--- config.mk ---
export PLATFORM = asap7
export DESIGN_NAME = stopwatch_ctrl
export DESIGN_NICKNAME = d
export VERILOG_FILES = /design/src/rtl/stopwatch_ctrl.sv
export SDC_FILE = /design/constraint.sdc
export NUM_CORES = 1
export LEC_CHECK = 0
export CORE_MARGIN = 1
export CORE_UTILIZATION = 30
export CORNER = BC
export CTS_CLUSTER_DIAMETER = 20
export CTS_CLUSTER_SIZE = 10
export DETAILED_ROUTE_END_ITERATION = 6
export DONT_BUFFER_PORTS = 1
export RECOVER_POWER = 100
export REMOVE_ABC_BUFFERS = 1
export SLEW_MARGIN = 40
export SYNTH_ARGS = -nofsm -noshare
export SYNTH_HDL_FRONTEND = slang
export SYNTH_SLANG_ARGS = --single-unit
--- constraint.sdc ---
# times in ps, capacitances in fF
create_clock -name clk_50MHz -period 290 [get_ports clk_50MHz]
set_input_delay 14.5 -clock clk_50MHz [delete_from_list [all_inputs] [get_ports clk_50MHz]]
set_output_delay 14.5 -clock clk_50MHz [all_outputs]
set_load 2 [all_outputs]
--- src/rtl/stopwatch_ctrl.sv ---
// Stopwatch control sequencer: key conditioning, 100 Hz tick extraction and start/stop/lap/reset FSM.
// Latency: press event 2+DEBOUNCE_CYCLES cycles after a steady key edge, FSM outputs one cycle later; cnt_en 2 cycles after tb_100Hz is sampled high.
// No backpressure: every output is a registered pulse or level that the time counter and display consume unconditionally.
module stopwatch_ctrl #(
  parameter int DEBOUNCE_CYCLES = 500_000,
  parameter bit BTN_ACTIVE_LOW  = 1'b1
) (
  input  logic       clk_50MHz,
  input  logic       rst,
  input  logic       btn_start_stop_raw,
  input  logic       btn_lap_reset_raw,
  input  logic       tb_100Hz,
  input  logic       cnt_overflow,
  output logic       cnt_en,
  output logic       cnt_clr,
  output logic       lap_latch,
  output logic       disp_hold,
  output logic [1:0] state,
  output logic       running
);

  localparam int            CW       = (DEBOUNCE_CYCLES > 1) ? $clog2(DEBOUNCE_CYCLES) : 1;
  localparam logic [CW-1:0] CNT_LAST = CW'(DEBOUNCE_CYCLES - 1);
  // raw level of a released key, per key
  localparam logic [1:0]    RAW_IDLE = BTN_ACTIVE_LOW ? 2'b11 : 2'b00;

  typedef enum logic [1:0] {
    IDLE  = 2'b00,
    RUN   = 2'b01,
    PAUSE = 2'b10,
    LAP   = 2'b11
  } state_t;

  // bit 0 = start/stop key, bit 1 = lap/reset key
  logic [1:0]    raw;
  logic [1:0]    sync1;
  logic [1:0]    sync2;
  logic [1:0]    pressed;
  logic [1:0]    stable;
  logic [1:0]    stable_d;
  logic [1:0]    press;
  logic [CW-1:0] db_cnt [2];

  logic          tb_q;
  logic          tb_prev;
  logic          tick;

  state_t        cur_state;
  state_t        nxt_state;
  logic          clr_nxt;
  logic          latch_nxt;

  assign raw     = {btn_lap_reset_raw, btn_start_stop_raw};
  // after normalisation 1 always means "pressed"
  assign pressed = sync2 ^ RAW_IDLE;
  assign press   = stable & ~stable_d;

  // two-flop synchroniser for the asynchronous keys
  always_ff @(posedge clk_50MHz or posedge rst) begin
    if (rst) begin
      sync1 <= RAW_IDLE;
      sync2 <= RAW_IDLE;
    end else begin
      sync1 <= raw;
      sync2 <= sync1;
    end
  end

  // debounce: accept a new level only after DEBOUNCE_CYCLES consecutive differing samples
  always_ff @(posedge clk_50MHz or posedge rst) begin
    if (rst) begin
      stable   <= 2'b00;
      stable_d <= 2'b00;
      for (int i = 0; i < 2; i++) db_cnt[i] <= '0;
    end else begin
      stable_d <= stable;
      for (int i = 0; i < 2; i++) begin
        if (pressed[i] == stable[i]) begin
          db_cnt[i] <= '0;
        end else if (db_cnt[i] == CNT_LAST) begin
          stable[i] <= pressed[i];
          db_cnt[i] <= '0;
        end else begin
          db_cnt[i] <= db_cnt[i] + 1'b1;
        end
      end
    end
  end

  // timebase rising-edge detect, registered so the tick lines up with the FSM inputs
  always_ff @(posedge clk_50MHz or posedge rst) begin
    if (rst) begin
      tb_q    <= 1'b0;
      tb_prev <= 1'b0;
      tick    <= 1'b0;
    end else begin
      tb_q    <= tb_100Hz;
      tb_prev <= tb_q;
      tick    <= tb_q & ~tb_prev;
    end
  end

  // state register
  always_ff @(posedge clk_50MHz or posedge rst) begin
    if (rst) cur_state <= IDLE;
    else     cur_state <= nxt_state;
  end

  // next state and control pulses; overflow first, then start/stop, then lap/reset
  always_comb begin
    nxt_state = cur_state;
    clr_nxt   = 1'b0;
    latch_nxt = 1'b0;
    case (cur_state)
      IDLE: begin
        if (press[0])      nxt_state = RUN;
        else if (press[1]) clr_nxt   = 1'b1;
      end
      RUN: begin
        if (cnt_overflow || press[0]) begin
          nxt_state = PAUSE;
        end else if (press[1]) begin
          nxt_state = LAP;
          latch_nxt = 1'b1;
        end
      end
      LAP: begin
        if (cnt_overflow || press[0]) nxt_state = PAUSE;
        else if (press[1])            nxt_state = RUN;
      end
      PAUSE: begin
        if (press[0]) begin
          // a full counter cannot be restarted; the event is dropped
          if (!cnt_overflow) nxt_state = RUN;
        end else if (press[1]) begin
          nxt_state = IDLE;
          clr_nxt   = 1'b1;
        end
      end
      default: nxt_state = IDLE;
    endcase
  end

  // registered outputs; cnt_en uses the pre-transition state so a stop still gets its tick
  always_ff @(posedge clk_50MHz or posedge rst) begin
    if (rst) begin
      cnt_en    <= 1'b0;
      cnt_clr   <= 1'b0;
      lap_latch <= 1'b0;
      disp_hold <= 1'b0;
      running   <= 1'b0;
    end else begin
      cnt_en    <= tick && ((cur_state == RUN) || (cur_state == LAP));
      cnt_clr   <= clr_nxt;
      lap_latch <= latch_nxt;
      disp_hold <= (nxt_state == LAP);
      running   <= (nxt_state == RUN) || (nxt_state == LAP);
    end
  end

  assign state = cur_state;

endmodule

* Word-level counts from Yosys, hierarchy flattened
Cells that the tools add are included.
Operators by class: add/sub/neg operators 2, equal/unequal tests 9, multiplexer cells 18, bitwise logic cells 7, reductions and logical operators 8
Operator list (number):
- $mux 19 | 4
- $add 19x1->19 const B | 2
- $eq 19x19->1 const B | 2
- $mux 2 | 8
- $pmux 2 s4 | 1
- $eq 2x2->1 const B | 3
- $mux 1 | 5
- $eq 2x1->1 const B | 2
- $not 2->2 | 2
- $reduce_and 2->1 | 2
- $logic_or 1x1->1 | 3
- $not 1->1 | 3
- $and 2x2->2 | 1
- $eq 1x1->1 | 2
- $logic_not 2->1 | 1
- $reduce_or 2->1 | 1
- $and 1x1->1 | 1
- $logic_and 1x1->1 | 1
Word-level totals: register bits after elaboration 56, word-level logic and storage cells 60

* Longest topological paths before layout
depth after elaboration 7, depth in mapped cells 5, mapped depth without buffers 4

* Least setup slack after synthesis
Ideal clock, no wire load.
path type register to register, from register db_cnt[0] (netlist bit), to register db_cnt[13] (netlist bit), setup time 14.6 ps, data arrival time 183.4 ps, required time 275.4 ps, setup slack 92.0 ps, cell stages (with the launch flop) 6, path buffers 1, cells stage by stage DFFASRHQNx1 -> OR5x1 -> BUFx3 -> OR4x2 -> XOR2x2 -> AND2x2
On the way: word-level cells in the longest chain between the ends 3
Ends and longest elaborated chain:
- from (decl) | RTL line 42 | logic [CW-1:0] db_cnt [2];
- from (signal, indexed assignment) | RTL line 84 | db_cnt[i] <= db_cnt[i] + 1'b1;
- $add 19x1->19 / $eq 19x19->1 (equally long branches) | RTL line 84, 80
- $mux 19 * | RTL line 80 | end else if (db_cnt[i] == CNT_LAST) begin
- $mux 19 * | RTL line 78 | if (pressed[i] == stable[i]) begin
Every way passes the cells marked *; elsewhere a longest branch is shown, timed or not. A chain may end at the register's enable or synchronous reset.

* Worst setup path in the final report
from register db_cnt[19] (netlist bit), to register db_cnt[27] (netlist bit)
The elaborated chain is that of the path after synthesis.

==> run summary <==
Ys Warns: 1
Comb pwr share: 0.093
Initial drt markers: 58
# diodes: 0
Final Max Tran Viols: 0
Static Leak: 18.5 nW
CTS root buffer: BUFx4
DP Cell Count: 362
Worst path required time: 321 ps
Final worst-path setup slack: 73.5 ps
Die ar.: 177 µm²
Max IR drop VDD: 3090 µV
Gr ovfl total: 0
CTS tree: built
Max-slew headroom: 0.731
RSZ-0062 raised after global routing: no
Clk buf depth: 2
Achievable Freq: 4620 MHz
Max-cap violations: 0
P_sw: 110 µW
Nets@finish: 313
Crit path largest cell delay: 63 ps
Worst-path maximum fanout: 12
M2 WL: 229 µm
Main synth FF type: DFFASRHQNx1
Vias in the first global route: 2163
Die W: 13.3 µm
Post-synthesis sequential area ratio: 0.543
Clock transition at path regs: 22 ps
Top delay family on crit path: simple AND/OR/NAND/NOR gates
Drc violations: 0
Via count: 2332
Port-buffer cells: 0
CP cell instances: OR5x1, OR4x2, XOR2x2, AND2x2
Final instance area: 44.6 µm²
Final setup TNS: 0 ps
Row count: 41
RD Place Congestion: 0.515
First-pass GRT wire length: 970 µm
Largest net degree at the start of global routing: 29
Routed wl M4: 29 µm
Clock sinks: 55
Sequential power share: 0.515
DR WL M3: 296 µm
IO Count: 13
Mapped cell area: 38.4 µm²
Area grow syn2layout: 16.2%
Hold crit path type: in2reg
Endpoints failing hold: 0
Critical-path top delay cell: OR5x1
Final setup vio count: 0
P_int: 232 µW
Highest metal used: M5
Mean Syn Cell Area: 0.165 µm²
Crit path buffers/inverters: 0
Core Area: 125 µm²
Crit path capture type: flop
Htree depth: 2
Distinct cells, synth: 31
Pre-Repair DR Iteration Count: 2
Die Height: 13.3 µm
FF+latch count, synth: 55
Worst hold slack: 3.19 ps
Tmin final: 217 ps
Drt total wl: 567 µm
Post-CTS Hold Fix Bufs: 14
# Post-CTS Setup Buffers: 0
Pwr per Cell Area: 7680 mW/mm²
Total Routing Usage GR: 0.0407
Share of layout cells above drive strength 1: 0.274
Number of buffers created by CTS: 5
Final Instance Count excl. Fillers: 389
Vias per std cell: 5.99
Worst slew pin tran: 86.1 ps
Initial core utilization: 0.308
Worst-Skew Late Latency: 44 ps
Status: completed
Fraction of registers with async set/reset: 1.00
Period utilization: 0.747
Wire per inst: 1.46 µm
Placement Setup Slack: 77.7 ps
DP Area: 42.6 µm²
Post-Synthesis Cells: 233
Clock share of power: 0.392
Net switching fraction of the power: 0.322
Placed wire-length estimate: 405 µm
Final ANT Viol Nets: 0
# resized after CTS: 0
Crit path DAT: 247 ps
Setup Skew: 3.12 ps
Type of origin of the critical path: flop
Critical path class: reg2reg
[power groups by stage]
stage               clock (mW)  combinational, mW  sequential [mW]
floorplan                    0             0.0233            0.182
detailed placement           0             0.0266            0.182
global route             0.144             0.0341            0.177
CTS                      0.138             0.0308            0.177
global placement             0             0.0264            0.182
finish                   0.134             0.0320            0.177
[flip-flops by register name, summed over array words and instances, names as in the netlist]
name / count
disp_hold: 1
lap_latch: 1
state: 1
tick: 1
stable: 2
cnt_clr: 1
stable_d: 2
db_cnt: 38
tb_q: 1
cnt_en: 1
sync2: 2
sync1: 2
tb_prev: 1
running: 1
[cell usage in the layout, fill, tap and decap left out, types with 3 or more instances in the layout]
master | synthesis | routed
AND2x2 | 13 | 13
AND3x1 | 21 | 21
AO21x1 | 3 | 3
BUFx2 | 5 | 22
BUFx4 | 0 | 5
DFFASRHQNx1 | 55 | 55
INVx1 | 25 | 25
NAND2x1 | 12 | 12
NOR3x1 | 5 | 5
OA211x2 | 6 | 6
OA21x2 | 7 | 7
OA31x2 | 3 | 3
OAI21x1 | 14 | 14
OR2x2 | 5 | 5
OR3x1 | 12 | 13
OR4x1 | 8 | 9
OR4x2 | 4 | 3
OR5x1 | 7 | 7
TIEHIx1 | 1 | 55
XNOR2x2 | 4 | 4
XOR2x2 | 8 | 8
[worst min-delay path, cell delays in order]
cell,delay [ps]
BUFx2,10
BUFx2,12
BUFx2,12
BUFx2,12
[through the flow]
| stage | util | power (mW) |
|---|---|---|
| 2_1_floorplan | - | 0.205 |
| 3_3_place_gp | 0.341 | 0.209 |
| 3_5_place_dp | 0.341 | 0.209 |
| 4_1_cts | 0.355 | 0.345 |
| 5_1_grt | 0.357 | 0.355 |
| 6_report | 0.357 | 0.343 |
[routing by layer]
layer | GRT usage | vias up
M6 | 0 | 0
M4 | 0.0114 | 15
M1 | - | 890
M3 | 0.0823 | 74
M2 | 0.0937 | 1353
M5 | 0.0118 | 0
M7 | 0 | -
[synth_stat cells (2+ instances only)]
master	instances	area, µm²
XNOR2x2	4	0.642
OR2x2	5	0.437
OA211x2	6	0.700
INVx1	25	1.09
AND2x2	13	1.14
AND3x2	2	0.204
OAI21x1	14	1.63
OR4x1	8	0.816
OR5x1	7	0.816
OR3x1	12	1.05
OA21x2	7	0.714
DFFASRHQNx1	55	20.8
OA31x2	3	0.656
NOR3x1	5	0.802
NOR2x1	2	0.175
XOR2x2	8	1.28
OR4x2	4	0.467
NAND2x1	12	1.05
AND3x1	21	1.84
AO21x1	3	0.262
BUFx3	2	0.175
BUFx2	5	0.365
OR2x4	2	0.233
[final cells by class]
class / instances / area [µm²]
Fill cell: 611 / 80.3
Tap cell: 82 / 2.39
Multi-Input combinational cell: 144 / 15.7
Tie cell: 55 / 2.41
Inverter: 25 / 1.09
Clock buffer: 6 / 0.583
Clock inverter: 1 / 0.0729
Timing Repair Buffer: 21 / 1.53
Sequential cell: 55 / 20.8
[path summary, 6_finish.rpt]
path	start	end	slack [ps]	cells after the start
setup / recovery	db_cnt[19]$_DFF_PP0_	db_cnt[27]$_DFF_PP0_	73	4
hold / removal	btn_start_stop_raw	sync1[0]$_DFF_PP1_	3	4
setup reg to reg	db_cnt[19]$_DFF_PP0_	db_cnt[27]$_DFF_PP0_	73	4
hold reg to reg	sync1[1]$_DFF_PP1_	sync2[1]$_DFF_PP1_	31	1
max in group asynchronous	rst	state[1]$_DFF_PP0_	213	6
min in group asynchronous	rst	db_cnt[18]$_DFF_PP0_	10	5
[logic make-up (layout without fill, tap and decap cells)]
family	count (synthesis)	after routing	synth area share
DFF	55	55	0.543
xor gates and xnor gates	12	12	0.0501
buffers and inverters	33	53	0.0463
AOI/OAI and AO/OA	35	35	0.112
other	1	55	0.00114
and+or+nand+nor	97	97	0.247
(Power assumes the default switching activity.)
